**config.mk**
```make
export PLATFORM = asap7
export DESIGN_NAME = gen_phv_multiport
export DESIGN_NICKNAME = d
export VERILOG_FILES = /design/src/rtl/gen_phv_multiport.sv
export SDC_FILE = /design/constraint.sdc
export NUM_CORES = 2
export LEC_CHECK = 0
export ABC_CLOCK_PERIOD_IN_PS = 310
export BUFFER_PORTS_ARGS = -buffer_cell BUFx2_ASAP7_75t_R
export CAP_MARGIN = 20
export CORE_MARGIN = 1.2
export CORE_UTILIZATION = 35
export CORNER = BC
export DETAILED_ROUTE_END_ITERATION = 10
export PLACE_DENSITY_LB_ADDON = 0.05
export SYNTH_ARGS = -nofsm -noshare
export SYNTH_HDL_FRONTEND = slang
export SYNTH_SLANG_ARGS = --single-unit
```
**constraint.sdc**
```tcl
# times in ps, capacitances in fF
create_clock -name i_clk -period 310 [get_ports i_clk]
set_clock_uncertainty 15 [all_clocks]
set_input_delay 31 -clock i_clk [delete_from_list [all_inputs] [get_ports i_clk]]
set_output_delay 31 -clock i_clk [all_outputs]
set_load 0.5 [all_outputs]
```
**src/rtl/gen_phv_multiport.sv**
```systemverilog
// Multi-channel packet header vector generator: round-robin grant across
// packet inputs, header capture into a PHV FIFO, config-packet rule writes.
module gen_phv_multiport #(
  parameter int          N_PORTS    = 2,
  parameter int          HEAD_BEATS = 4,
  parameter int          PHV_DEPTH  = 4,
  parameter logic [15:0] CONF_ETYPE = 16'h9006
) (
  input  logic                      i_clk,
  input  logic                      i_rst,
  input  logic [N_PORTS-1:0]        i_pkt_valid,
  input  logic [N_PORTS*134-1:0]    i_pkt,
  output logic [N_PORTS-1:0]        o_pkt_ready,
  output logic                      o_phv_valid,
  input  logic                      i_phv_ready,
  output logic [HEAD_BEATS*128-1:0] o_phv,
  output logic [15:0]               o_meta,
  output logic                      o_rule_wren,
  output logic [31:0]               o_rule_addr,
  output logic [31:0]               o_rule_wdata,
  output logic [15:0]               o_drop_cnt
);
  localparam int HW = HEAD_BEATS * 128;
  localparam int CW = (N_PORTS > 1) ? $clog2(N_PORTS) : 1;
  localparam int AW = $clog2(PHV_DEPTH);
  localparam int EW = HW + 16;

  typedef enum logic [1:0] {IDLE, COLLECT, CONF, DISCARD} state_t;

  state_t             r_state;
  logic [CW-1:0]      r_gnt, r_last, w_next;
  logic [N_PORTS-1:0] r_ready;
  logic               r_first;
  logic [7:0]         r_cnt;
  logic [HW-1:0]      r_buf;
  logic               r_push_pend;
  logic               r_wren;
  logic [31:0]        r_raddr, r_rdata;
  logic [15:0]        r_drop;
  logic [EW-1:0]      r_mem [PHV_DEPTH];
  logic [AW-1:0]      r_wr, r_rd;
  logic [AW:0]        r_occ;

  logic [133:0]  w_beat;
  logic [1:0]    w_tag;
  logic [127:0]  w_data;
  logic          w_acc, w_start, w_tail, w_isconf, w_found;
  logic          w_disc, w_col_tail, w_pop, w_push, w_full_drop;
  logic [EW-1:0] w_head;

  // First valid channel strictly after the last granted one, wrapping.
  always_comb begin
    w_next  = r_last;
    w_found = 1'b0;
    for (int i = 1; i <= N_PORTS; i++) begin
      if (!w_found && i_pkt_valid[(int'(r_last) + i) % N_PORTS]) begin
        w_found = 1'b1;
        w_next  = CW'((int'(r_last) + i) % N_PORTS);
      end
    end
  end

  assign w_beat   = i_pkt[r_gnt*134 +: 134];
  assign w_tag    = w_beat[133:132];
  assign w_data   = w_beat[127:0];
  assign w_start  = w_tag[0];
  assign w_tail   = w_tag[1];
  assign w_isconf = (w_data[31:16] == CONF_ETYPE);
  assign w_acc    = |(i_pkt_valid & r_ready);

  assign w_disc      = w_acc & r_first & ~w_start;
  assign w_col_tail  = w_acc & w_tail &
                       (r_first ? (w_start & ~w_isconf) : (r_state == COLLECT));
  assign w_pop       = (r_occ != '0) & i_phv_ready;
  assign w_push      = r_push_pend & ((r_occ < (AW+1)'(PHV_DEPTH)) | w_pop);
  assign w_full_drop = r_push_pend & ~w_push;

  always_ff @(posedge i_clk) begin
    if (i_rst) begin
      r_state     <= IDLE;
      r_last      <= CW'(N_PORTS - 1);
      r_gnt       <= '0;
      r_ready     <= '0;
      r_first     <= 1'b0;
      r_cnt       <= '0;
      r_buf       <= '0;
      r_push_pend <= 1'b0;
      r_wren      <= 1'b0;
      r_raddr     <= '0;
      r_rdata     <= '0;
      r_drop      <= '0;
    end else begin
      r_wren      <= 1'b0;
      r_push_pend <= w_col_tail;
      if ((w_disc | w_full_drop) && r_drop != 16'hFFFF) r_drop <= r_drop + 16'd1;
      case (r_state)
        IDLE: begin
          if (|i_pkt_valid) begin
            r_gnt   <= w_next;
            r_last  <= w_next;
            r_ready <= N_PORTS'(1) << w_next;
            r_first <= 1'b1;
            r_state <= COLLECT;
          end
        end
        default: begin
          if (w_acc) begin
            if (r_cnt != 8'hFF) r_cnt <= r_cnt + 8'd1;
            if (r_first) begin
              // The first beat decides what this packet is.
              r_first <= 1'b0;
              r_cnt   <= 8'd1;
              if (!w_start) r_state <= DISCARD;
              else if (w_isconf) r_state <= CONF;
              else begin
                r_state <= COLLECT;
                for (int s = 0; s < HEAD_BEATS; s++)
                  r_buf[HW-1-128*s -: 128] <= (s == 0) ? w_data : 128'h0;
              end
            end else if (r_state == COLLECT) begin
              for (int s = 0; s < HEAD_BEATS; s++)
                if (int'(r_cnt) == s) r_buf[HW-1-128*s -: 128] <= w_data;
            end else if (r_state == CONF) begin
              r_wren  <= 1'b1;
              r_raddr <= w_data[47:16];
              r_rdata <= w_data[79:48];
            end
            if (w_tail) begin
              r_ready <= '0;
              r_state <= IDLE;
            end
          end
        end
      endcase
    end
  end

  // r_buf, r_cnt and r_gnt still hold the finished packet one cycle after its tail.
  always_ff @(posedge i_clk) begin
    if (w_push) r_mem[r_wr] <= {r_buf, r_cnt, 8'(r_gnt)};
  end

  always_ff @(posedge i_clk) begin
    if (i_rst) begin
      r_wr  <= '0;
      r_rd  <= '0;
      r_occ <= '0;
    end else begin
      if (w_push) r_wr <= r_wr + 1'b1;
      if (w_pop)  r_rd <= r_rd + 1'b1;
      case ({w_push, w_pop})
        2'b10:   r_occ <= r_occ + 1'b1;
        2'b01:   r_occ <= r_occ - 1'b1;
        default: r_occ <= r_occ;
      endcase
    end
  end

  assign w_head       = r_mem[r_rd];
  assign o_phv_valid  = (r_occ != '0);
  assign o_phv        = o_phv_valid ? w_head[EW-1:16] : '0;
  assign o_meta       = o_phv_valid ? w_head[15:0] : 16'h0;
  assign o_pkt_ready  = r_ready;
  assign o_rule_wren  = r_wren;
  assign o_rule_addr  = r_raddr;
  assign o_rule_wdata = r_rdata;
  assign o_drop_cnt   = r_drop;
endmodule

```
**asap7_excerpts/config.mk**
```make
# From asap7/config.mk (excerpt)
# A value set with ?= is a default, which the design's own settings replace.
export DONT_USE_CELLS          = *x1p*_ASAP7* *xp*_ASAP7*
export DONT_USE_CELLS          += SDF* ICG*
export PLACE_DENSITY ?= 0.60
export MIN_ROUTING_LAYER       ?= M2
export MIN_CLK_ROUTING_LAYER   ?= M4
export MAX_ROUTING_LAYER       ?= M7
```
**asap7_excerpts/tech.lef**
```lef
# From asap7/lef/asap7_tech_1x_201209.lef (excerpt)
LAYER M1
  TYPE ROUTING ;
  DIRECTION VERTICAL ;
  PITCH 0.036 ;
  WIDTH 0.018 ;
END M1
LAYER M2
  TYPE ROUTING ;
  DIRECTION HORIZONTAL ;
  WIDTH 0.018 ;
  PITCH 0.045 0.036 ;
END M2
LAYER M3
  TYPE ROUTING ;
  DIRECTION VERTICAL ;
  PITCH 0.036 ;
  WIDTH 0.018 ;
END M3
LAYER M4
  TYPE ROUTING ;
  DIRECTION HORIZONTAL ;
  PITCH 0.048 ;
  WIDTH 0.024 ;
END M4
LAYER M5
  TYPE ROUTING ;
  DIRECTION VERTICAL ;
  PITCH 0.048 ;
  WIDTH 0.024 ;
END M5
LAYER M6
  TYPE ROUTING ;
  DIRECTION HORIZONTAL ;
  PITCH 0.064 ;
  WIDTH 0.032 ;
END M6
LAYER M7
  TYPE ROUTING ;
  DIRECTION VERTICAL ;
  PITCH 0.064 ;
  WIDTH 0.032 ;
  TYPE ROUTING ;
  DIRECTION VERTICAL ;
END M7
# From asap7/lef/asap7sc7p5t_28_R_1x_220121a.lef (excerpt)
SITE asap7sc7p5t
  CLASS CORE ;
  SIZE 0.054 BY 0.270 ;
END asap7sc7p5t
```
**asap7_excerpts/setRC.tcl**
```tcl
# From asap7/setRC.tcl (excerpt)
# Resistance in kohm and capacitance in fF, per um of wire. Final timing uses extracted values instead.
set_layer_rc -layer M2 -resistance 4.62311E-02 -capacitance 1.84542E-01
set_layer_rc -layer M3 -resistance 3.63251E-02 -capacitance 1.53955E-01
set_layer_rc -layer M4 -resistance 2.03083E-02 -capacitance 1.89434E-01
set_layer_rc -layer M5 -resistance 1.93005E-02 -capacitance 1.71593E-01
set_layer_rc -layer M6 -resistance 1.18619E-02 -capacitance 1.76146E-01
set_layer_rc -layer M7 -resistance 1.25311E-02 -capacitance 1.47030E-01
set_wire_rc -signal -resistance 3.23151E-02 -capacitance 1.73323E-01
set_wire_rc -clock -resistance 5.13971E-02 -capacitance 1.44549E-01
```
**asap7_excerpts/cells.lib**
```liberty
/* Excerpt of the cell library that the flow read, with its values unchanged. It holds, for a
   selection of cell families, the type with the most instances after synthesis. It also covers part
   of the worst setup path after layout. Some of that path's arcs have their delay table, with only
   the index points near the path's slews and loads. Of an arc's conditions, only those that set its
   delay on the path are kept. Further tables are examples, with their first few index points only.
   Units and nominal conditions, the same in each file, are given once. Everything else is left out.
   */
/* asap7/lib/NLDM/asap7sc7p5t_INVBUF_RVT_FF_nldm_220122.lib.gz */
library (asap7sc7p5t_INVBUF_RVT_FF_nldm_211120) {
  delay_model : table_lookup;
  capacitive_load_unit (1,ff);
  leakage_power_unit : "1pW";
  time_unit : "1ps";
  voltage_unit : "1V";
  nom_temperature : 0;
  nom_voltage : 0.77;
  operating_conditions (PVT_0P77V_0C) {
    process : 1;
    temperature : 0;
    voltage : 0.77;
  }
  lu_table_template (delay_template_7x7_x1) {
    variable_1 : input_net_transition;
    variable_2 : total_output_net_capacitance;
  }
  cell (BUFx10_ASAP7_75t_R) {
    area : 0.20412;
    pin (Y) {
      direction : output;
      function : "A";
      max_capacitance : 368.64;
      timing () {
        related_pin : "A";
        timing_sense : positive_unate;
        timing_type : combinational;
        cell_fall (delay_template_7x7_x1) {
          index_1 ("20, 40");
          index_2 ("23.04, 46.08");
          values ( \
            "26.5795, 32.8028", \
            "32.426, 38.7152" \
          );
        }
      }
    }
    pin (A) {
      direction : input;
      capacitance : 1.3354;
      rise_capacitance : 1.33381;
      fall_capacitance : 1.3354;
    }
  }
  cell (BUFx2_ASAP7_75t_R) {
    area : 0.0729;
    pin (Y) {
      direction : output;
      function : "A";
      max_capacitance : 92.16;
      timing () {
        related_pin : "A";
        timing_sense : positive_unate;
        timing_type : combinational;
        cell_fall (delay_template_7x7_x1) {
          index_1 ("5, 10, 20");
          index_2 ("1.44, 2.88");
          values ( \
            "13.3951, 15.6055", \
            "15.033, 17.2451", \
            "18.1586, 20.3794" \
          );
        }
      }
    }
    pin (A) {
      direction : input;
      capacitance : 0.577042;
      rise_capacitance : 0.577042;
      fall_capacitance : 0.576706;
    }
  }
  cell (INVx6_ASAP7_75t_R) {
    area : 0.11664;
    pin (Y) {
      direction : output;
      function : "!A";
      max_capacitance : 368.64;
      timing () {
        related_pin : "A";
        timing_sense : negative_unate;
        timing_type : combinational;
        cell_fall (delay_template_7x7_x1) {
          index_1 ("10, 20, 40");
          index_2 ("11.52, 23.04");
          values ( \
            "9.11547, 13.6997", \
            "11.6861, 16.925", \
            "14.952, 21.8546" \
          );
        }
      }
    }
    pin (A) {
      direction : input;
      capacitance : 3.86653;
      rise_capacitance : 3.86653;
      fall_capacitance : 3.86425;
    }
  }
}
/* asap7/lib/NLDM/asap7sc7p5t_OA_RVT_FF_nldm_211120.lib.gz */
library (asap7sc7p5t_OA_RVT_FF_nldm_211120) {
  lu_table_template (delay_template_7x7_x1) {
    variable_1 : input_net_transition;
    variable_2 : total_output_net_capacitance;
  }
  cell (OA211x2_ASAP7_75t_R) {
    area : 0.11664;
    pin (Y) {
      direction : output;
      function : "(A1 * B * C) + (A2 * B * C)";
      max_capacitance : 92.16;
      timing () {
        related_pin : "C";
        timing_sense : positive_unate;
        timing_type : combinational;
        when : "(A1 * A2 * B)";
        cell_fall (delay_template_7x7_x1) {
          index_1 ("160, 320");
          index_2 ("1.44, 2.88");
          values ( \
            "68.6112, 72.0345", \
            "94.7547, 98.6063" \
          );
        }
      }
    }
    pin (A1) {
      direction : input;
      capacitance : 0.541166;
      rise_capacitance : 0.536639;
      fall_capacitance : 0.541166;
    }
    pin (A2) {
      direction : input;
      capacitance : 0.570419;
      rise_capacitance : 0.570067;
      fall_capacitance : 0.570419;
    }
    pin (B) {
      direction : input;
      capacitance : 0.437017;
      rise_capacitance : 0.437017;
      fall_capacitance : 0.430291;
    }
    pin (C) {
      direction : input;
      capacitance : 0.447261;
      rise_capacitance : 0.447261;
      fall_capacitance : 0.439142;
    }
  }
  cell (OA21x2_ASAP7_75t_R) {
    area : 0.10206;
    leakage_power () {
      value : 118.393;
    }
    pin (Y) {
      direction : output;
      function : "(A1 * B) + (A2 * B)";
      max_capacitance : 92.16;
      timing () {
        related_pin : "A1";
        timing_sense : positive_unate;
        timing_type : combinational;
        cell_fall (delay_template_7x7_x1) {
          index_1 ("5, 10, 20");
          index_2 ("1.44, 2.88");
          values ( \
            "16.9888, 19.4744", \
            "18.0556, 20.5361", \
            "20.2547, 22.7275" \
          );
        }
      }
    }
    pin (A1) {
      direction : input;
      capacitance : 0.618357;
      rise_capacitance : 0.61012;
      fall_capacitance : 0.618357;
    }
    pin (A2) {
      direction : input;
      capacitance : 0.64849;
      rise_capacitance : 0.64849;
      fall_capacitance : 0.648421;
    }
    pin (B) {
      direction : input;
      capacitance : 0.636321;
      rise_capacitance : 0.636321;
      fall_capacitance : 0.629252;
    }
  }
}
/* asap7/lib/NLDM/asap7sc7p5t_SIMPLE_RVT_FF_nldm_211120.lib.gz */
library (asap7sc7p5t_SIMPLE_RVT_FF_nldm_250407) {
  power_lut_template (power_template_7x7) {
    variable_1 : input_transition_time;
    variable_2 : total_output_net_capacitance;
  }
  cell (NAND2x1_ASAP7_75t_R) {
    area : 0.08748;
    cell_leakage_power : 73.0228;
    leakage_power () {
      value : 73.0228;
    }
    pin (Y) {
      direction : output;
      function : "(!A) + (!B)";
      max_capacitance : 46.08;
      internal_power () {
        related_pin : "B";
        rise_power (power_template_7x7) {
          index_1 ("5, 10, 20");
          index_2 ("0.72, 1.44");
          values ( \
            "0.258992, 0.283162", \
            "0.236216, 0.257186", \
            "0.228164, 0.240709" \
          );
        }
      }
    }
    pin (A) {
      direction : input;
      capacitance : 1.07898;
      rise_capacitance : 1.07898;
      fall_capacitance : 1.04531;
    }
    pin (B) {
      direction : input;
      capacitance : 1.08055;
      rise_capacitance : 1.07894;
      fall_capacitance : 1.08055;
    }
  }
}
/* asap7/lib/NLDM/asap7sc7p5t_SEQ_RVT_FF_nldm_220123.lib */
library (asap7sc7p5t_SEQ_RVT_FF_nldm_220123) {
  lu_table_template (delay_template_7x7) {
    variable_1 : input_net_transition;
    variable_2 : total_output_net_capacitance;
  }
  power_lut_template (passive_power_template_7x1) {
    variable_1 : input_transition_time;
  }
  cell (DFFHQNx1_ASAP7_75t_R) {
    area : 0.2916;
    leakage_power () {
      value : 150.698;
    }
    pin (QN) {
      direction : output;
      function : "IQN";
      max_capacitance : 46.08;
    }
    pin (CLK) {
      direction : input;
      capacitance : 0.52201;
      rise_capacitance : 0.517449;
      fall_capacitance : 0.52201;
      internal_power () {
        when : "(!D * !QN)";
        fall_power (passive_power_template_7x1) {
          index_1 ("5, 10, 20");
          values ( \
            "0.729938, 0.724046, 0.718802" \
          );
        }
      }
    }
    pin (D) {
      direction : input;
      capacitance : 0.62135;
      rise_capacitance : 0.62135;
      fall_capacitance : 0.619256;
    }
    ff (IQN,IQNN) {
      clocked_on : "CLK";
      next_state : "!D";
    }
  }
  cell (DFFHQNx3_ASAP7_75t_R) {
    area : 0.32076;
    pin (QN) {
      direction : output;
      function : "IQN";
      max_capacitance : 92.16;
      timing () {
        related_pin : "CLK";
        timing_sense : non_unate;
        timing_type : rising_edge;
        cell_rise (delay_template_7x7) {
          index_1 ("10, 20");
          index_2 ("5.76, 11.52, 23.04");
          values ( \
            "53.8605, 61.963, 74.8515", \
            "56.4425, 64.5615, 77.4797" \
          );
        }
      }
    }
    pin (CLK) {
      direction : input;
      capacitance : 0.522174;
      rise_capacitance : 0.518012;
      fall_capacitance : 0.522174;
    }
    pin (D) {
      direction : input;
      capacitance : 0.621641;
      rise_capacitance : 0.621641;
      fall_capacitance : 0.619516;
    }
    ff (IQN,IQNN) {
      clocked_on : "CLK";
      next_state : "!D";
    }
  }
}
```
### After elaboration in Yosys (flattened, before gate mapping)

Memory sizes are Yosys's and may differ from the RTL's. A register that Yosys moved wholly into a read port is not among the register bits.
Cells that the tools add are included.

| storage, ports and cells | value |
|---|---|
| bits in writable memories | 2,084 |
| register bits | 616 |
| bits of input ports | 273 |
| word-level logic and storage cells | 137 |
| memories | 1 |

| cells by class | value |
|---|---|
| $lt $le $gt $ge | 3 |
| multipliers | 1 |
| reductions and logical operators | 29 |
| bitwise gates (word level) | 20 |
| muxes and demuxes | 42 |
| equal/unequal tests | 13 |
| shift operators | 2 |
| $add $sub $neg | 8 |

Memory list:

| name | words | bits a word | read ports | clocked after memory_dff | wr ports | line | RTL |
|---|---|---|---|---|---|---|---|
| r_mem | 4 | 521 | 1 | 1 | 1 | 40 | `logic [EW-1:0] r_mem [PHV_DEPTH];` |

Operators with widths:

| cell | number |
|---|---|
| 512-bit two-way mux | 5 |
| 128-bit two-way mux | 4 |
| 268-bit by 10-bit indexed part select with 134-bit output | 1 |
| 2-bit two-way mux | 13 |
| 6-bit AND reduction | 4 |
| 2-bit nonzero test | 9 |
| 16-bit by 1-bit adder with 16-bit output, second input constant | 1 |
| 16-bit == test, second input constant | 1 |
| 8-bit by 3-bit == test with 1-bit output, second input constant | 2 |
| 1-bit two-way mux | 16 |
| 16-bit two-way mux | 1 |
| 8-bit two-way mux | 2 |
| 16-bit != test, second input constant | 1 |
| 3-bit AND reduction | 3 |
| 8-bit by 1-bit adder with 8-bit output, second input constant | 1 |
| 1-bit bitwise AND | 8 |
| 8-bit by 2-bit == test with 1-bit output, second input constant | 1 |
| 8-bit zero test | 1 |
| 1-bit by 7-bit multiplier with 8-bit output, second input constant | 1 |
| 8-bit != test, second input constant | 1 |
| 1-bit NOT | 7 |
| 2-bit by 3-bit < comparator with 1-bit output, second input constant | 2 |
| 3-bit case mux with 2 select lines | 1 |
| 3-bit nonzero test | 2 |
| other kinds (20) | 30 |

### Depth between registers and ports, before layout

| logic depth | value |
|---|---|
| word-level depth | 12 |
| gate-level depth with buffers | 11 |

### Worst setup path before layout

No wires, ideal clock.

| path | value |
|---|---|
| kind | reg2reg |
| start | reg r_gnt |
| end | reg r_buf[128] |
| data required time | 280.0 ps |
| path buffers | 4 |
| setup slack | 38.5 ps |
| data arrival time | 241.4 ps |
| cell stages (with the launch flop) | 11 |
| cell sequence | DFFHQNx1 BUFx6f BUFx12f AND2x2 AO21x2 OR4x1 OR5x1 NAND2x2 BUFx12f BUFx12f AO21x2 |

| between the ends | value |
|---|---|
| longest elaborated chain between the ends | 5 |
| elaborated cells between the ends (all ways) | 9 |
| classes of those cells | mul (1); eq/ne (3); shift (1); mux (3); reduce/logical (1) |

Ends and longest elaborated chain:

| what | line | RTL |
|---|---|---|
| start: declaration | 31 | `logic [CW-1:0] r_gnt, r_last, w_next;` |
| start signal: assignment | 99 | `r_gnt <= w_next;` |
| 1-bit by 7-bit multiplier with 8-bit output * | 63 | `assign w_beat = i_pkt[r_gnt*134 +: 134];` |
| 268-bit by 10-bit indexed part select with 134-bit output * | 63 |  |
| 16-bit == test / 128-bit two-way mux (equally long branches) | 68, 122 |  |
| 2-bit != test (no source line) / 512-bit two-way mux (equally long branches) | n/a |  |
| 6-bit AND reduction (no source line) / 512-bit two-way mux (equally long branches) | n/a |  |
| end signal: indexed assignment | 118 | `r_buf[HW-1-128*s -: 128] <= (s == 0) ? w_data : 128'h0;` |
| end: declaration | 35 | `logic [HW-1:0] r_buf;` |

Every way passes the cells marked *; elsewhere a longest branch is shown, timed or not. The select of a mux whose other input is x is not followed.
A chain may end at the register's enable or synchronous reset.

### Use of the excerpt's cells after synthesis

Instances and area:

| library cell | number | total area (um2) |
|---|---|---|
| DFFHQNx1 | 2,702 | 787.903 |
| NAND2x1 | 2,299 | 201.117 |
| OA21x2 | 1,843 | 188.097 |
| BUFx2 | 1,289 | 93.968 |
| OA211x2 | 1,113 | 129.820 |
| other types (33) | 4,970 | 447.256 |
| total | 14,216 | 1,848.161 |

### Cell delays on the worst setup path of the routed design

Extracted parasitics: loads include the wires, and delays are computed at the effective capacitance, not at the whole load.

| start of the path | value |
|---|---|
| kind | reg2out |
| launch clock arrival | 104.4 ps |

Arc by arc:

| library cell | timing arc | edges | input wire delay (ps) | slew at the input (ps) | output load (fF) | cell delay (ps) |
|---|---|---|---|---|---|---|
| DFFHQNx3 | CLK -> QN | rise -> rise | 0.0 | 14.7 | 8.85 | 59.1 |
| INVx6 | A -> Y | rise -> fall | 0.7 | 34.6 | 13.43 | 14.0 |
| BUFx10 | A -> Y | fall -> fall | 3.0 | 23.1 | 40.11 | 22.5 |
| OA211x2 | C -> Y | fall -> fall | 55.5 | 174.8 | 0.67 | 69.2 |
| OA21x2 | A1 -> Y | fall -> fall | 0.0 | 14.1 | 1.28 | 18.6 |
| BUFx2 | A -> Y | fall -> fall | 0.2 | 9.0 | 1.15 | 14.2 |

| end of the path | value |
|---|---|
| data arrival time | 361.6 ps |
| data required time | 264.0 ps |
| setup slack | -97.6 ps |

==> flow_metrics.tcl <==
set metrics [dict create \
    async_reset_ff_share_pct 0 \
    detailroute.via_count 143501 \
    final_net_count 16036 \
    synth.ff_latch_count 2702 \
    detail_route.iter0.violations 2667 \
    cp_data_arrival_time_ps 362 \
    violations "max-slew violations, negative setup slack" \
    final_layout_size_suffix_gt1_share_pct 40.39 \
    startpoint_type "flop" \
    hp-class "flop to flop" \
    critical-path-top-delay-family "compound AO/OA/AOI/OAI gates" \
    die_area_um2 5635 \
    timing.reg2reg.setup_slack_ps -63 \
    boundaryPins 885 \
    most_instantiated_library_cell_after_synthesis "DFFHQNx1_ASAP7_75t_R" \
    tightestPinTransition_ps 335.3 \
    grt_pass1_vias 120705 \
    max-vdd-ir-drop_mv 8.501 \
    finalWorstSetupSlack_ps -97.63 \
    post-route-drc-count 0 \
    pre_cts_setup_slack_ps -9.711 \
    slew_viol_final 26 \
    worstHoldStart "r_mem[1][39]$_DFFE_PP_" \
    yosys-top-cells-area "DFFHQNx1_ASAP7_75t_R 43%, NAND2x1_ASAP7_75t_R 11%, OA21x2_ASAP7_75t_R 10%" \
    synth.yosys.seq_area_share_pct 42.63 \
    end_of_the_worst_register_to_register_path "r_buf[126]$_SDFFE_PP0P_" \
    cts_tree "built" \
    worst_path_max_delay_cell "OA211x2_ASAP7_75t_R" \
    worst_r2r_path_depth 10 \
    clk_path_buf_depth 4 \
    finalWeightedCongestion 0.5976 \
    detail_route.vias_per_cell 8.595 \
    finalWirelength_um 67420 \
    cts_buffers 159 \
    initial_core_util_pct 35.19 \
    post_layout_nonfiller_instances 16695 \
    final_hold_violation_count 0 \
    firstDrtPassIters 6 \
    max_stage_delay_ps 69 \
    rsz0062_at_grt "true" \
    htree_levels 4 \
    timing.critical_path.fanout_max 47 \
    grt_usage_pct 13.64 \
    period_needed_ps 407.6 \
    worst-endpoint-required_ps 264 \
    clock.fmax_mhz 2453 \
    synth_common_cells "2,702 x DFFHQNx1_ASAP7_75t_R, 2,299 x NAND2x1_ASAP7_75t_R, 1,843 x OA21x2_ASAP7_75t_R" \
    max_cap_viol_count 0 \
    rr_startpoint "r_gnt$_SDFFE_PP0P_" \
    globalRoute.totalOverflow 0 \
    cp-end-kind "primary output" \
    crit_path_cell_trace "INVx6 > BUFx10 > OA211x2 > OA21x2 > BUFx2" \
    synth.top_cell.area_share_pct 42.63 \
    cellPowerDensity_nw_per_um2 17820 \
    static-leakage-power_nw 1520 \
    num-fill-cells 24638 \
    max-slew-margin-rel_pct -4.769 \
    synth_largest_area_cell "DFFHQNx1_ASAP7_75t_R" \
    route.antenna.remaining_nets 0 \
    finalSetupViolCount 1067 \
    worstHoldEndpoint "r_mem[1][39]$_DFFE_PP_" \
    post-dp-hpwl_um 45660 \
    row_count 268 \
    portBuffers 869 \
    grt_max_degree 129 \
    timing.setup.critical_path_class "flop to primary output" \
    drt-wirelength-per-cell_um 4.038 \
    path_buf_inv 3 \
    grt_pass1_wl_um 90070 \
    ys_warn_count 1 \
    place.detailed.instances 15345 \
    postSynthCellCount 14216 \
    clock_pin_slew_on_the_worst_setup_and_hold_paths_ps 18 \
    die_x_um 75.07 \
    synth_cell_types 38 \
    layout-area-overhead-vs-synth_pct 14.07 \
    post_synth.cell_area_avg_um2 0.1300 \
    run_status "finished, violations left" \
    die_h_um 75.07 \
    synth.cell_area_um2 1848 \
    clock_tree.root_cell "BUFx16f_ASAP7_75t_R" \
    area_of_the_placeable_core_um2 5252 \
    insertion_delay_ps 106 \
    timing.hold.worst_path_depth 1 \
    cts_sinks 2702 \
    synth_flop_cell "DFFHQNx1_ASAP7_75t_R" \
    tcrit_tclk_final_pct 131.5 \
    antenna-diode-count 0 \
]
timing repair:
action                     4_1_cts  5_1_grt
setup buffers                    7       30
hold endpoints to repair       726        0
gates resized for setup        164      142
pin swaps                       38       85
cloned                          19       18
setup endpoints to repair      965     1073
hold buffers                   992        0
through the flow:
stage               TNS (ps)  power [W]  util (%)  hold slack, ps  instance area, um2
finish                -50685    0.03758     40.14           22.44                2108
global route          -58203    0.03841     40.14           15.84                2108
floorplan                  0    0.02290         -           21.60                1848
global placement      -338.7    0.02392     36.64           22.24                1924
detailed placement     -1093    0.02400     36.64           22.55                1924
CTS                   -52361    0.03764     39.93         0.04287                2097
flip-flops by register name, summed over array words and instances, names as in the netlist, named ones only:
signal        count
o_drop_cnt       16
o_pkt_ready       2
r_occ             3
r_state           2
r_buf           512
r_mem          2084
r_cnt             8
o_rule_wdata     32
r_rd              2
r_wr              2
o_rule_wren       1
r_last            1
r_push_pend       1
r_gnt             1
o_rule_addr      32
r_first           1
final cells by class:
| class | count | area (um2) | share of cell area (%) |
|---|---|---|---|
| tie cells | 7 | 0.3062 | 0.01452 |
| repair buffers | 2719 | 244.7 | 11.61 |
| multi-input cells | 8894 | 905.3 | 42.94 |
| inverters | 1279 | 56.10 | 2.661 |
| clock inverters | 37 | 4.097 | 0.1943 |
| well taps | 806 | 23.50 | 1.115 |
| flip-flops and latches | 2702 | 788.0 | 37.38 |
| clock buffers | 250 | 85.95 | 4.077 |
| repair inverters | 1 | 0.08748 | 0.004150 |
worst max path at each step:
stage | start | end | slack [ps] | cells after the start
final | flop | o_phv[72] | -98 | 5
after floorplan | r_gnt$_SDFFE_PP0P_ | r_buf[128]$_SDFFE_PP0P_ | 39 | 10
after detailed placement | r_gnt$_SDFFE_PP0P_ | r_buf[452]$_SDFFE_PP0P_ | -10 | 8
after global placement | r_gnt$_SDFFE_PP0P_ | r_buf[119]$_SDFFE_PP0P_ | -6 | 8
after global routing | flop | o_phv[75] | -106 | 5
after CTS | flop | o_phv[219] | -88 | 7
worst reg2reg max path: cells and delay by family (launching register included):
| kind | cells | stage delay (ps) |
|---|---|---|
| AOI/OAI and AO/OA | 3 | 64 |
| buffers and inverters | 5 | 113 |
| DFF | 1 | 62 |
| and+or+nand+nor | 2 | 103 |
layer usage:
metal  up-vias  track usage [%]  wire length (um)
M1       51219                -                 -
M2       82441            31.18             25900
M3        8817            27.68             32070
M4        1014            5.332              7609
M5           8            2.204              1822
M6           2                0                 5
M7           -          0.02139                12
layout by cell type (no fill, tap or decap), types with 7 or more instances in the layout:
cell type / count
AND2x2_ASAP7_75t_R: 141
BUFx12_ASAP7_75t_R: 27
OAI21x1_ASAP7_75t_R: 8
OA211x2_ASAP7_75t_R: 1113
OR2x2_ASAP7_75t_R: 8
BUFx4f_ASAP7_75t_R: 48
BUFx24_ASAP7_75t_R: 164
XNOR2x2_ASAP7_75t_R: 7
INVx3_ASAP7_75t_R: 26
AO21x2_ASAP7_75t_R: 122
BUFx6f_ASAP7_75t_R: 293
TIELOx1_ASAP7_75t_R: 7
AND3x1_ASAP7_75t_R: 791
BUFx12f_ASAP7_75t_R: 72
NOR2x1_ASAP7_75t_R: 272
OR3x1_ASAP7_75t_R: 534
NAND2x1_ASAP7_75t_R: 2276
OA22x2_ASAP7_75t_R: 128
NAND2x2_ASAP7_75t_R: 24
AOI22x1_ASAP7_75t_R: 130
OR4x1_ASAP7_75t_R: 14
AO21x1_ASAP7_75t_R: 150
AND4x1_ASAP7_75t_R: 133
BUFx2_ASAP7_75t_R: 1860
OA21x2_ASAP7_75t_R: 1843
INVx1_ASAP7_75t_R: 1275
OR5x1_ASAP7_75t_R: 13
DFFHQNx1_ASAP7_75t_R: 2696
BUFx3_ASAP7_75t_R: 473
AOI221x1_ASAP7_75t_R: 128
BUFx16f_ASAP7_75t_R: 20
AOI21x1_ASAP7_75t_R: 1035
report_power, final:
part           switching [W]  leakage, nW  internal, W
registers            0.00145          402       0.0159
logic                0.00274         1030      0.00396
clock network        0.00520         90.3      0.00828
total                0.00939         1520       0.0282
cells by family after synthesis:
family	after synthesis	share of synthesized area, %
buf+inv	2619	8.481
compound gates	4666	28.69
other cells	1	0.002367
flops	2702	42.63
simple gates	4220	20.13
xor+xnor	8	0.06942
Note: power is estimated with default switching activity, not from simulation.
